$ cat src/rtl/led_matrix_scan_driver.sv
// Multiplexed 5x7 LED matrix scanner: per-column blank/drive slots, frame-atomic
// image snapshot, and a free-running blink square wave for the column decoders.
module led_matrix_scan_driver #(
    parameter int COL_PERIOD   = 50000,
    parameter int BLANK_CYCLES = 500,
    parameter int BLINK_HALF   = 25000000
) (
    input  logic        clk,
    input  logic        reset,
    input  logic        enable,
    input  logic [34:0] frame_in,
    output logic [4:0]  columns_n,
    output logic [6:0]  rows,
    output logic        frame_start,
    output logic        _1Hz_frequency
);
    localparam int CW = (COL_PERIOD > 1) ? $clog2(COL_PERIOD) : 1;
    localparam int BW = (BLINK_HALF > 1) ? $clog2(BLINK_HALF) : 1;
    localparam logic [CW-1:0] BLANK_LAST = CW'(BLANK_CYCLES - 1);
    localparam logic [CW-1:0] SLOT_LAST  = CW'(COL_PERIOD - 1);
    localparam logic [BW-1:0] BLINK_LAST = BW'(BLINK_HALF - 1);

    typedef enum logic [1:0] {IDLE, BLANK, DRIVE} state_t;

    state_t          state_q, state_d;
    logic [CW-1:0]   slot_q, slot_d;
    logic [2:0]      col_q, col_d;
    logic [34:0]     snap_q, snap_d;
    logic [4:0]      colsn_q, colsn_d;
    logic [6:0]      rows_q, rows_d;
    logic            fs_q, fs_d;
    logic [BW-1:0]   bcnt_q, bcnt_d;
    logic            blink_q, blink_d;

    always_comb begin
        state_d = state_q;
        slot_d  = slot_q;
        col_d   = col_q;
        snap_d  = snap_q;
        fs_d    = 1'b0;
        case (state_q)
            IDLE: begin
                col_d  = 3'd0;
                slot_d = '0;
                if (enable) begin
                    snap_d  = frame_in;
                    state_d = BLANK;
                    fs_d    = 1'b1;
                end
            end
            BLANK: begin
                slot_d = slot_q + 1'b1;
                if (slot_q == BLANK_LAST) state_d = DRIVE;
            end
            DRIVE: begin
                if (slot_q == SLOT_LAST) begin
                    slot_d  = '0;
                    state_d = BLANK;
                    // Snapshot reloads only at the frame wrap so the image never tears.
                    if (col_q == 3'd4) begin
                        col_d  = 3'd0;
                        snap_d = frame_in;
                        fs_d   = 1'b1;
                    end else begin
                        col_d = col_q + 3'd1;
                    end
                end else begin
                    slot_d = slot_q + 1'b1;
                end
            end
            default: state_d = IDLE;
        endcase

        if (!enable && state_q != IDLE) begin
            state_d = IDLE;
            col_d   = 3'd0;
            slot_d  = '0;
            snap_d  = snap_q;
            fs_d    = 1'b0;
        end

        // Outputs are decoded from next state so the registers line up with the FSM.
        colsn_d = 5'b11111;
        rows_d  = 7'd0;
        if (state_d == DRIVE) begin
            case (col_d)
                3'd0: begin colsn_d = 5'b11110; rows_d = snap_d[6:0];   end
                3'd1: begin colsn_d = 5'b11101; rows_d = snap_d[13:7];  end
                3'd2: begin colsn_d = 5'b11011; rows_d = snap_d[20:14]; end
                3'd3: begin colsn_d = 5'b10111; rows_d = snap_d[27:21]; end
                3'd4: begin colsn_d = 5'b01111; rows_d = snap_d[34:28]; end
                default: begin colsn_d = 5'b11111; rows_d = 7'd0; end
            endcase
        end

        bcnt_d  = (bcnt_q == BLINK_LAST) ? '0 : bcnt_q + 1'b1;
        blink_d = (bcnt_q == BLINK_LAST) ? ~blink_q : blink_q;
    end

    always_ff @(posedge clk) begin
        if (reset) begin
            state_q <= IDLE;
            slot_q  <= '0;
            col_q   <= 3'd0;
            snap_q  <= '0;
            colsn_q <= 5'b11111;
            rows_q  <= 7'd0;
            fs_q    <= 1'b0;
            bcnt_q  <= '0;
            blink_q <= 1'b0;
        end else begin
            state_q <= state_d;
            slot_q  <= slot_d;
            col_q   <= col_d;
            snap_q  <= snap_d;
            colsn_q <= colsn_d;
            rows_q  <= rows_d;
            fs_q    <= fs_d;
            bcnt_q  <= bcnt_d;
            blink_q <= blink_d;
        end
    end

    assign columns_n      = colsn_q;
    assign rows           = rows_q;
    assign frame_start    = fs_q;
    assign _1Hz_frequency = blink_q;
endmodule

$ cat config.mk
export PLATFORM = ihp-sg13g2
export DESIGN_NAME = led_matrix_scan_driver
export DESIGN_NICKNAME = d
export VERILOG_FILES = /design/src/rtl/led_matrix_scan_driver.sv
export SDC_FILE = /design/constraint.sdc
export NUM_CORES = 1
export LEC_CHECK = 0
export BUFFER_PORTS_ARGS = -buffer_cell sg13g2_buf_4
export CAP_MARGIN = 10
export CORE_UTILIZATION = 53
export DETAILED_ROUTE_END_ITERATION = 8
export HOLD_SLACK_MARGIN = 0.06
export MAX_ROUTING_LAYER = Metal4
export PLACE_DENSITY = 0.88
export SYNTH_ARGS = -nofsm -noshare
export SYNTH_HDL_FRONTEND = slang
export SYNTH_SLANG_ARGS = --single-unit
$ cat constraint.sdc
create_clock -name clk -period 1.48 [get_ports clk]
set_input_delay 0.074 -clock clk [delete_from_list [all_inputs] [get_ports clk]]
set_output_delay 0.074 -clock clk [all_outputs]
set_load 0.03 [all_outputs]
After elaboration in Yosys (flattened, before gate mapping)
Cells that the tools add are included.

Memory bits (read-only): 0. RAM bits: 0. Memories kept: 0. Register bits: 95. Bits in latches: 0. Logic and storage cells: 56.

Bitwise operators: 2. Div/mod/pow operators: 0. Reduce and logical (&&, ||, !) cells: 9. Multiply operators: 0. Shift-type cells: 0. Muxes and demuxes: 22. Eq/ne operators: 11. $lt $le $gt $ge: 0. Add/subtract/negate cells: 3.

Operators by type and width (number): 2-to-1 mux 35 bit (4); case mux 35 bit (2 select lines) (1); case mux 16 bit (3 select lines) (1); case mux 7 bit (5 select lines) (1); adder 25 x 1 -> 25 bit (second input constant) (1); == test 25 bit (second input constant) (1); case mux 5 bit (5 select lines) (1); adder 16 x 1 -> 16 bit (second input constant) (1); == test 16 bit (second input constant) (1); == test 16 x 9 -> 1 bit (second input constant) (1); 2-to-1 mux 16 bit (1); 2-to-1 mux 3 bit (3); 2-to-1 mux 2 bit (4); == test 3 x 2 -> 1 bit (second input constant) (2); == test 3 bit (second input constant) (2); case mux 2 bit (3 select lines) (1); case mux 3 bit (2 select lines) (1); OR reduction 2 bit (3); == test 2 bit (second input constant) (2); adder 3 x 1 -> 3 bit (second input constant) (1); == test 3 x 1 -> 1 bit (second input constant) (1); logical NOT 3 bit (1); 2-to-1 mux 1 bit (3); nonzero test 3 bit (1); other kinds (7) (8).

Logic depth before layout (Yosys ltp)
Gate-level depths: netlist of the first run.

Word-level depth: 7. Gate-level depth with buffers: 11. Mapped depth without buffers: 8.

Worst setup path before layout of the first run
Ideal clock, no wire load.

Path type: register to register. Start point: reg slot_q[2]. End point: reg rows_q[1] (netlist: rows[1]). Required time: 1355 ps. Cell stages (with the launch flop): 12. Data arrival time: 1503 ps. Setup time: 125 ps. Period minus slack after synthesis: 1628 ps. Path buffers: 3. Path slack: -148 ps. Cell sequence: dfrbpq_1 > nand4_1 > buf_4 > nor4_2 > nand4_1 > a21oi_2 > buf_8 > buf_16 > mux2_1 > mux2_2 > a221oi_1 > a21oi_1.

Longest elaborated chain between the ends: 7. Elaborated cells on any way between the ends: 21.

RTL lines: start, declared (RTL line 26) `logic [CW-1:0] slot_q, slot_d;`; start signal, assigned (RTL line 113) `slot_q <= slot_d;`; parallel branches: the longest is 7 deep, another holds == test 16 bit; end signal, assigned (RTL line 117) `rows_q <= rows_d;`; end, declared (RTL line 30) `logic [6:0] rows_q, rows_d;`.

Parallel ways; which one is timed is not known. A chain may end at the register's enable or synchronous reset.

Worst setup path after layout of the first run
Start point: reg slot_q[13]. End point: reg rows_q[1] (netlist: rows[1]).

The elaborated chain is that of the path after synthesis.

==> run_results.csv, run 1 <==
group,metric,value,unit
die,rows,33,
clock_network,cts_tree,"built",
sta,skew,0.005999,ns
drt,wirelength,22250,um
power_and_ir_drop,p_sw_share,16.64,%
die,taps,0,
sta,tightest_slew,0.2561,ns
drt,drt_iter0_drc,503,
yosys,synth.cell_area,0.008791,mm2
power_and_ir_drop,p_comb_share,8.1,%
yosys,ys_seq_area_share,52.94,%
power_and_ir_drop,power_frac_clock,29.0,%
sta,drv_fanout,1,
yosys,netlist_instances,478,
sta,rsz0062_at_grt,"yes",
setup_path,max_stage_delay,0.24,ns
sta,slew_headroom,89.79,%
yosys,synth_top_cell_area_share,52.94,%
yosys,yosys.cell_types.count,35,
power_and_ir_drop,power_density,460.9,mW/mm2
sta,final_max_slew_viol_count,0,
setup_path,crit_path_start_kind,"flip-flop",
hold_path,hold_class,"in -> reg",
sta,tns,-9.335,ns
final_layout,layout.nets,799,
drt,routed_via_density,6.067,
clock_network,clockRootBuffer,"buf_4",
grt,grt_max_degree,17,
setup_path,cp_num_buf_inv,3,
grt,grt_pass1_wl,30700,um
clock_network,clock_sinks,95,
grt,overflow,0,
grt,antenna_found_initial,0,
outcome,violations,"fanout limit, setup timing",
power_and_ir_drop,p_int,4.695,mW
sta,post-route-min-period,1.842,ns
placed_design,place.gp.congestion,0.5817,
outcome,status,"finished with violations",
sta,finalWorstSetupSlack,-0.3615,ns
setup_path,cp_data_required_time,1.70,ns
sta,max_clock_freq,0.5430,GHz
clock_network,clock_path_buffers,2,
sta,holdWs,0.07796,ns
drt,drc,0,
yosys,synth_seq_cells,95,
sta,final_hold_viol_count,0,
grt,grt_pass1_vias,4412,
drt,drtAntennaViolNets,0,
drt,drtPass1Iterations,5,
sta,setup_viol,47,
yosys,ys_warn_count,1,
die,core_area,0.01599,mm2
clock_network,htreeDepth,4,
final_layout,drive_above_1_share,22.87,%
die,dieHeight,163.8,um
setup_path,path_delay_family,"simple AND/OR/NAND/NOR gates",
setup_path,cp_max_fo,6,
power_and_ir_drop,leakage,354.3,nW
final_layout,final_util,76.45,%
grt,grt_usage,14.32,%
placed_design,dp_hpwl,12400,um
setup_path,critPathSlowestCell,"and4_1",
final_layout,layout_common_cells,"tiehi (95), buf_1 (95), dfrbpq_1 (86)",
power_and_ir_drop,seq_power_share,62.9,%
clock_network,cts-buffers-inserted,17,
yosys,yosysTopAreaCell,"dfrbpq_1",
yosys,netlist_top_cells_area,"dfrbpq_1 (53%), mux2_1 (5.4%), nand2_1 (5.0%)",
setup_path,cp-end-kind,"flip-flop",
setup_path,path_cells,"nor4_2 > and4_1 > buf_2 > nand3_1 > o21ai_1 > nand3b_1 > buf_1 > o21ai_1 > buf_2 > a21oi_1",
drt,vias,4696,
setup_path,arrival,2.06,ns
drt,wl_per_cell,28.75,um
sta,post-route-period-util,124.4,%
die,dieArea,0.02683,mm2
power_and_ir_drop,p_sw,937.5,uW
yosys,avgSynthCellArea,18.39,um2
placed_design,port_buffers,51,
die,initial_core_util,54.99,%
final_layout,area_delta_synth_final,39.03,%
flow_run,maxCapViolations,0,
die,io_pins,52,
final_layout,insertedDiodeCount,0,
clock_network,clk_latency,0.35,ns
power_and_ir_drop,vdd_drop_max,7.692,mV
clock_network,cts.reportedPaths.clkPinSlew,0.04,ns
die,die_x,163.8,um
setup_path,path_class,"reg -> reg",
==> layout make-up <==
cell class,instances,area (um2)
Clock buffer,31,493.5
Inverter,10,54.43
Sequential cell,95,4670
Tie cell,95,689.5
Multi-Input combinational cell,337,3763
Fill cell,545,3765
Clock inverter,1,5.443
Timing Repair Buffer,205,2546
==> metal layers <==
layer	routed length, um	GRT usage (%)
Metal5	0	-
Metal4	3073	1.280
Metal3	7707	12.87
Metal2	11470	29.24
==> tightest hold or removal path, stage by stage <==
cell and delay [ns]:
buf_4 0.06, mux2_1 0.12, buf_1 0.07, and2_1 0.07
==> registers in the layout, indices dropped and copies added, names as in the netlist <==
name and cells:
snap_q 35, slot_q 16, _1Hz_frequency 1, col_q 3, bcnt_q 25, frame_start 1, rows 7, columns_n 5
state_q 2
==> cells by family (layout without fill, tap and decap cells) <==
logic type / Yosys count / after routing / share of synthesized area, %
compound gates: 56 / 56 / 6.542
xor+xnor: 42 / 42 / 6.935
buf+inv: 45 / 247 / 6.481
flops: 95 / 95 / 52.94
mux: 30 / 30 / 6.275
other cells: 1 / 95 / 0.08256
simple gates: 209 / 209 / 20.74
==> power groups by stage <==
stage / registers [mW] / logic (mW) / clock network, mW
5_1_grt: 3.54 / 0.485 / 1.74
4_1_cts: 3.54 / 0.363 / 1.61
3_5_place_dp: 3.58 / 0.280 / 0
2_1_floorplan: 3.57 / 0.175 / 0
3_3_place_gp: 3.58 / 0.269 / 0
6_report: 3.54 / 0.454 / 1.63
==> synthesized netlist by cell type <==
library cell / number
dfrbpq_1: 95
nand2_1: 61
nor2_1: 57
a21oi_1: 31
mux2_1: 26
xnor2_1: 23
and2_1: 21
xor2_1: 19
buf_1: 12
nand3_1: 12
nand4_1: 12
buf_4: 11
inv_1: 10
nor4_1: 10
o21ai_1: 10
a221oi_1: 8
and3_1: 6
buf_8: 6
nor2b_1: 5
a21o_1: 4
buf_2: 4
mux2_2: 4
nand2b_1: 4
nor3_1: 4
or2_1: 4
and4_1: 3
nor2_2: 3
nor4_2: 3
a22oi_1: 2
buf_16: 2
nand3b_1: 2
a21oi_2: 1
nor3_2: 1
or4_1: 1
tiehi: 1
==> repair_timing <==
item | in CTS | in global routing
setup buffers | 13 | 25
setup endpoints to repair | 54 | 73
hold endpoints to repair | 45 | 1
hold buffers | 33 | 1
pin swaps | 20 | 49
gates resized for setup | 31 | 61
==> final timing paths <==
check                from          to  slack [ns]  depth (start not counted)
max            slot_q[13]     rows[1]       -0.36                         10
min          frame_in[20]  snap_q[20]        0.08                          4
max reg2reg    slot_q[13]     rows[1]       -0.36                         10
min reg2reg     snap_q[3]   snap_q[3]        0.32                          2
==> stage by stage <==
| step | setup WS, ns | std cells | area, um2 | power (mW) |
|---|---|---|---|---|
| 6_report | -0.3615 | 774 | 12220 | 5.633 |
| 5_1_grt | -0.4697 | 774 | 12220 | 5.771 |
| 4_1_cts | -0.2818 | 752 | 11720 | 5.516 |
| 3_3_place_gp | -0.2090 | 674 | 10440 | 3.846 |
| 2_1_floorplan | -0.1227 | 572 | 9486 | 3.750 |
| 3_5_place_dp | -0.3277 | 674 | 10440 | 3.859 |
No activity file was read; power rests on OpenSTA's default activity.
==> inputs of run 2 (changes only) <==
Settings changed: CORE_UTILIZATION 53 to 55, PLACE_DENSITY 0.88 to 0.87.
Clock period 1.48 ns to 1.78 ns, I/O delays scaled along.
==> run 2 against run 1 <==
The flow still finishes with violations (fanout limit, setup timing). Setup slack improved by 0.34 ns. Sequential share of layout area increased by 2.9 points. Maximum frequency increased by 2.5%. Global-route usage decreased by 1.4 points. Final cell count decreased by 8.7%. Utilization decreased by 4.2 points. Non-clock buffer count decreased by 53. Clock skew increased by 0.0050 ns. Register-to-register slack improved by 0.34 ns. Die area decreased by 2.9%.
==> run_results.csv, run 2 (synthesis gave the netlist of run 1 again) <==
group,metric,value,unit
sta,rsz0062_at_grt,"yes",
drt,routed_via_density,5.887,
setup_path,critPathSlowestCell,"and4_1",
clock_network,cts_tree,"built",
clock_network,clockRootBuffer,"buf_4",
die,rows,33,
final_layout,final_util,72.30,%
placed_design,preCtsSetupSlack,-0.06389,ns
final_layout,top_register,"snap_q",
clock_network,htreeDepth,4,
placed_design,place.gp.congestion,0.5734,
flow_run,maxCapViolations,0,
power_and_ir_drop,leakage,357.9,nW
setup_path,cp_data_required_time,1.99,ns
clock_network,cts-buffers-inserted,17,
final_layout,insertedDiodeCount,0,
drt,drtAntennaViolNets,0,
sta,tns,-0.03053,ns
sta,setup_viol,2,
sta,final_max_slew_viol_count,0,
setup_path,path_cells,"nor4_2 > and4_1 > buf_2 > nand3_1 > o21ai_1 > nand3b_1 > buf_1 > nor2_2 > buf_8 > a221oi_1 > a21oi_1",
drt,wl_per_cell,25.51,um
placed_design,port_buffers,51,
die,taps,0,
setup_path,cp-end-kind,"flip-flop",
drt,drtPass1Iterations,5,
die,die_x,161.4,um
final_layout,mostFrequentLayoutCell,"tiehi",
clock_network,clock_path_buffers,2,
placed_design,dp_hpwl,11900,um
grt,grt_pass1_wl,27340,um
die,dieArea,0.02606,mm2
sta,post-route-period-util,101.0,%
final_layout,largest_register_ffs,35,
setup_path,max_stage_delay,0.21,ns
drt,vias,4162,
clock_network,clock_sinks,95,
clock_network,clk_latency,0.35,ns
sta,finalWorstSetupSlack,-0.01717,ns
setup_path,path_class,"reg -> reg",
outcome,status,"finished with violations",
power_and_ir_drop,power_density,393.6,mW/mm2
grt,grt_pass1_vias,4025,
grt,overflow,0,
hold_path,hold_class,"in -> reg",
die,core_area,0.01569,mm2
sta,max_clock_freq,0.5564,GHz
drt,drc,0,
sta,tightest_slew,0.2548,ns
grt,grt_usage,12.91,%
final_layout,drive_above_1_share,15.28,%
sta,final_hold_viol_count,0,
die,initial_core_util,56.04,%
sta,skew,0.01104,ns
sta,post-route-min-period,1.797,ns
die,io_pins,52,
power_and_ir_drop,vdd_drop_max,5.822,mV
setup_path,cp_max_fo,6,
grt,antenna_found_initial,0,
power_and_ir_drop,finalPower,4.464,mW
final_layout,area_delta_synth_final,29.02,%
final_layout,reg.largest.list,"snap_q: 35 flops, bcnt_q: 25 flops, slot_q: 16 flops",
clock_network,cts.reportedPaths.clkPinSlew,0.04,ns
sta,slew_headroom,89.84,%
drt,wirelength,18040,um
die,dieHeight,161.4,um
final_layout,layout.nets,746,
setup_path,crit_path_start_kind,"flip-flop",
drt,drt_iter0_drc,392,
sta,drv_fanout,1,
final_layout,layout_common_cells,"tiehi (95), dfrbpq_1 (92), nand2_1 (59)",
grt,grt_max_degree,17,
outcome,violations,"fanout limit, setup timing",
setup_path,arrival,2.01,ns
-- run 2: changes by cell type in the layout (fill, tap and decap cells not counted), sizes merged --
cell | previous run | this run
buf | 202 | 132
dlygate4sd3 | 34 | 37
-- run 2: repair_timing --
| item | in CTS | in global routing |
|---|---|---|
| hold endpoints to repair | 47 | 0 |
| setup buffers | 1 | 15 |
| cloned | 0 | 0 |
| pin swaps | 2 | 18 |
| endpoints found under the setup margin | 9 | 27 |
| resized for setup | 3 | 17 |
| hold buffers | 37 | 0 |
-- run 2: final timing paths --
kind | depth (start not counted) | end | from | slack, ns
worst max register to register | 11 | rows[5] | slot_q[13] | -0.02
worst min register to register | 2 | snap_q[28] | snap_q[28] | 0.31
worst min-delay path | 3 | snap_q[28] | reset | 0.29
worst max-delay path | 11 | rows[5] | slot_q[13] | -0.02
-- run 2: per-stage QoR --
step	area [um2]	hold slack, ns	instances
global placement	10120	0.2523	636
floorplan	9473	0.1891	572
finish	11340	0.2876	707
detailed placement	10120	0.2514	636
global route	11340	0.2770	707
CTS	11140	0.2791	692
-- run 2: worst max-delay path, delay by kind of cell (launching register included) --
kind | cells | cell delay (ns)
compound gates | 3 | 0.34
buf+inv | 3 | 0.33
flops | 1 | 0.19
simple gates | 5 | 0.82
-- run 2: power by group --
| group | internal [mW] | switching [mW] | total [mW] |
|---|---|---|---|
| clock network | 0.680 | 0.536 | 1.22 |
| logic | 0.160 | 0.140 | 0.300 |
| registers | 2.93 | 0.0178 | 2.95 |
| total | 3.77 | 0.694 | 4.46 |
-- run 2: per-layer routing --
layer / part of all wire [%] / track usage, % / vias up / routed length (um)
Metal3: 36 / 11.93 / 259 / 6489
Metal5: 0 / - / - / 0
Metal4: 8.6 / 0.4355 / 0 / 1555
Metal2: 55 / 26.67 / 1857 / 9993
Metal1: - / - / 2046 / -
-- run 2: cell type report --
cell class / instances / area (um2)
inverter: 10 / 54.43
tie: 95 / 689.5
clock inverter: 1 / 5.443
fill: 653 / 4345
multi-input combinational: 337 / 3591
timing repair buffer: 152 / 1950
clock buffer: 17 / 391.9
sequential: 95 / 4659
==> inputs of run 3 (changes only) <==
Settings changed: CORE_ASPECT_RATIO set to 1.5.
==> run 3 against run 2 <==
The run still ends with fanout limit, setup timing unresolved. Critical path depth stayed put. Sequential power barely moved. Utilization rose by 3.1 points. Register-to-register slack lost 0.15 ns. Global-route usage increased by 0.57 points. Non-clock buffer count down 4. Cell area grew 3.2%. Count of clock-buffer cells in the layout unchanged. Maximum frequency shrank 7.7%. Clock power grew 64%. Routed wire length increased by 15%. Largest cell class unchanged.
==> run_results.csv, run 3 (synthesis gave the netlist of run 1 again) <==
group,metric,value,unit
final_layout,mostFrequentLayoutCell,"tiehi",
setup_path,cp_max_fo,3,
setup_path,cp_data_required_time,1.94,ns
sta,holdWs,0.09025,ns
power_and_ir_drop,finalPower,5.268,mW
sta,max_clock_freq,0.5138,GHz
sta,skew,0.006702,ns
setup_path,path_class,"reg -> reg",
power_and_ir_drop,leakage,347.7,nW
outcome,violations,"fanout limit, setup timing",
drt,drtAntennaViolNets,0,
placed_design,place.gp.congestion,0.6611,
drt,wirelength,20700,um
grt,grt_pass1_vias,4106,
final_layout,final_util,75.37,%
final_layout,drive_above_1_share,15.79,%
drt,routed_via_density,6.275,
setup_path,path_cells,"nor2b_1 > and4_1 > nand4_1 > buf_2 > a21oi_2 > buf_8 > buf_1 > mux2_1 > mux2_1 > a221oi_1 > a21oi_1",
sta,post-route-period-util,109.3,%
clock_network,clk_latency,0.30,ns
clock_network,clockRootBuffer,"buf_8",
setup_path,max_stage_delay,0.22,ns
placed_design,port_buffers,51,
outcome,status,"finished with violations",
sta,final_hold_viol_count,0,
setup_path,cp-end-kind,"flip-flop",
hold_path,whs_path_depth,3,
grt,grt_max_degree,17,
setup_path,cpMostUsedCell,"mux2_1",
final_layout,layout.nets,742,
sta,final_max_slew_viol_count,0,
setup_path,arrival,2.11,ns
setup_path,critPathSlowestCell,"dfrbpq_1",
drt,drt_iter0_drc,445,
grt,grt_usage,13.48,%
setup_path,crit_path_start_kind,"flip-flop",
sta,tns,-0.6062,ns
clock_network,cts_tree,"built",
die,io_pins,52,
die,initial_core_util,56.60,%
hold_path,hold_class,"in -> reg",
grt,overflow,0,
die,taps,0,
clock_network,cts.reportedPaths.clkPinSlew,0.03,ns
sta,tightest_slew,0.2529,ns
drt,drtPass1Iterations,5,
die,dieArea,0.02624,mm2
sta,slew_headroom,89.91,%
final_layout,final_area,0.01171,mm2
drt,drc,0,
power_and_ir_drop,vdd_drop_max,5.550,mV
sta,finalWorstSetupSlack,-0.1663,ns
final_layout,top_register,"snap_q",
placed_design,dp_hpwl,11590,um
final_layout,area_delta_synth_final,33.17,%
grt,grt_pass1_wl,27960,um
setup_path,worst_r2r_endpoint,"rows[2]",
power_and_ir_drop,power_density,450.0,mW/mm2
die,dieHeight,189.8,um
clock_network,clock_sinks,95,
clock_network,htreeDepth,4,
clock_network,cts-buffers-inserted,17,
final_layout,insertedDiodeCount,0,
final_layout,largest_register_ffs,35,
grt,antenna_found_initial,0,
clock_network,clock_path_buffers,2,
sta,drv_fanout,1,
setup_path,rrSetupSlack,-0.17,ns
die,core_area,0.01553,mm2
setup_path,r2r-start,"slot_q[15]",
drt,wl_per_cell,29.45,um
hold_path,min_to,"snap_q[27]",
sta,post-route-min-period,1.946,ns
hold_path,hp-start,"frame_in[27]",
drt,vias,4411,
placed_design,placed_cell_area,0.01014,mm2
die,die_x,138.2,um
final_layout,reg.largest.list,"snap_q: 35 flops, bcnt_q: 25 flops, slot_q: 16 flops",
sta,rsz0062_at_grt,"yes",
sta,setup_viol,7,
flow_run,maxCapViolations,0,
setup_path,rr_worst_depth,11,
final_layout,layout_common_cells,"tiehi (95), dfrbpq_1 (94), nand2_1 (61)",
die,rows,40,
==> run 3: worst max path at each step <==
stage	end	from	cells past startpoint	slack, ns
3_3_place_gp	rows[3]	slot_q[11]	9	0.03
5_1_grt	rows[2]	slot_q[11]	11	-0.24
2_1_floorplan	rows[1]	slot_q[2]	11	0.15
4_1_cts	rows[1]	slot_q[11]	9	0.0005
3_5_place_dp	rows[1]	slot_q[11]	9	-0.08
6_report	rows[2]	slot_q[15]	11	-0.17
==> run 3: power by group <==
group / internal, mW / switching [mW] / total (mW)
Combinational: 0.164 / 0.150 / 0.314
Sequential: 2.94 / 0.0200 / 2.96
Clock: 1.35 / 0.652 / 2.00
==> run 3: timing repair <==
action                                  in CTS  in global routing
pin swaps                                    2                 19
hold buffers                                24                  3
setup buffers                                4                 14
endpoints found under the setup margin      13                 27
gates cloned                                 0                  0
hold endpoints to repair                    30                  3
resized for setup                            0                 28
==> run 3: layer usage <==
layer | routed length, um | GRT usage (%) | vias to the layer above
Metal1 | - | - | 2041
Metal4 | 2599 | 1.176 | 0
Metal2 | 11460 | 28.89 | 2050
Metal3 | 6645 | 11.15 | 320
Metal5 | 0 | - | -
==> run 3: stage by stage <==
| stage | setup WS (ns) | std cells |
|---|---|---|
| after floorplan | 0.1524 | 572 |
| after global placement | 0.03063 | 640 |
| after detailed placement | -0.07891 | 640 |
| after CTS | 0.0004996 | 686 |
| after global routing | -0.2358 | 703 |
| final | -0.1663 | 703 |
==> run 3: worst max-delay path: cells and delay by family, from the launching register on <==
kind / cells / cell delay (ns)
buffers and inverters: 3 / 0.32
AOI/OAI and AO/OA: 3 / 0.44
muxes: 2 / 0.32
DFF: 1 / 0.22
and+or+nand+nor: 3 / 0.52
==> run 3: final cells by class <==
class / instances / area (um2)
clock buffers: 17 / 749.3
clock inverters: 1 / 5.443
fillers: 552 / 3825
inverters: 10 / 54.43
multi-input cells: 337 / 3605
flip-flops and latches: 95 / 4656
tie cells: 95 / 689.5
repair buffers: 148 / 1947
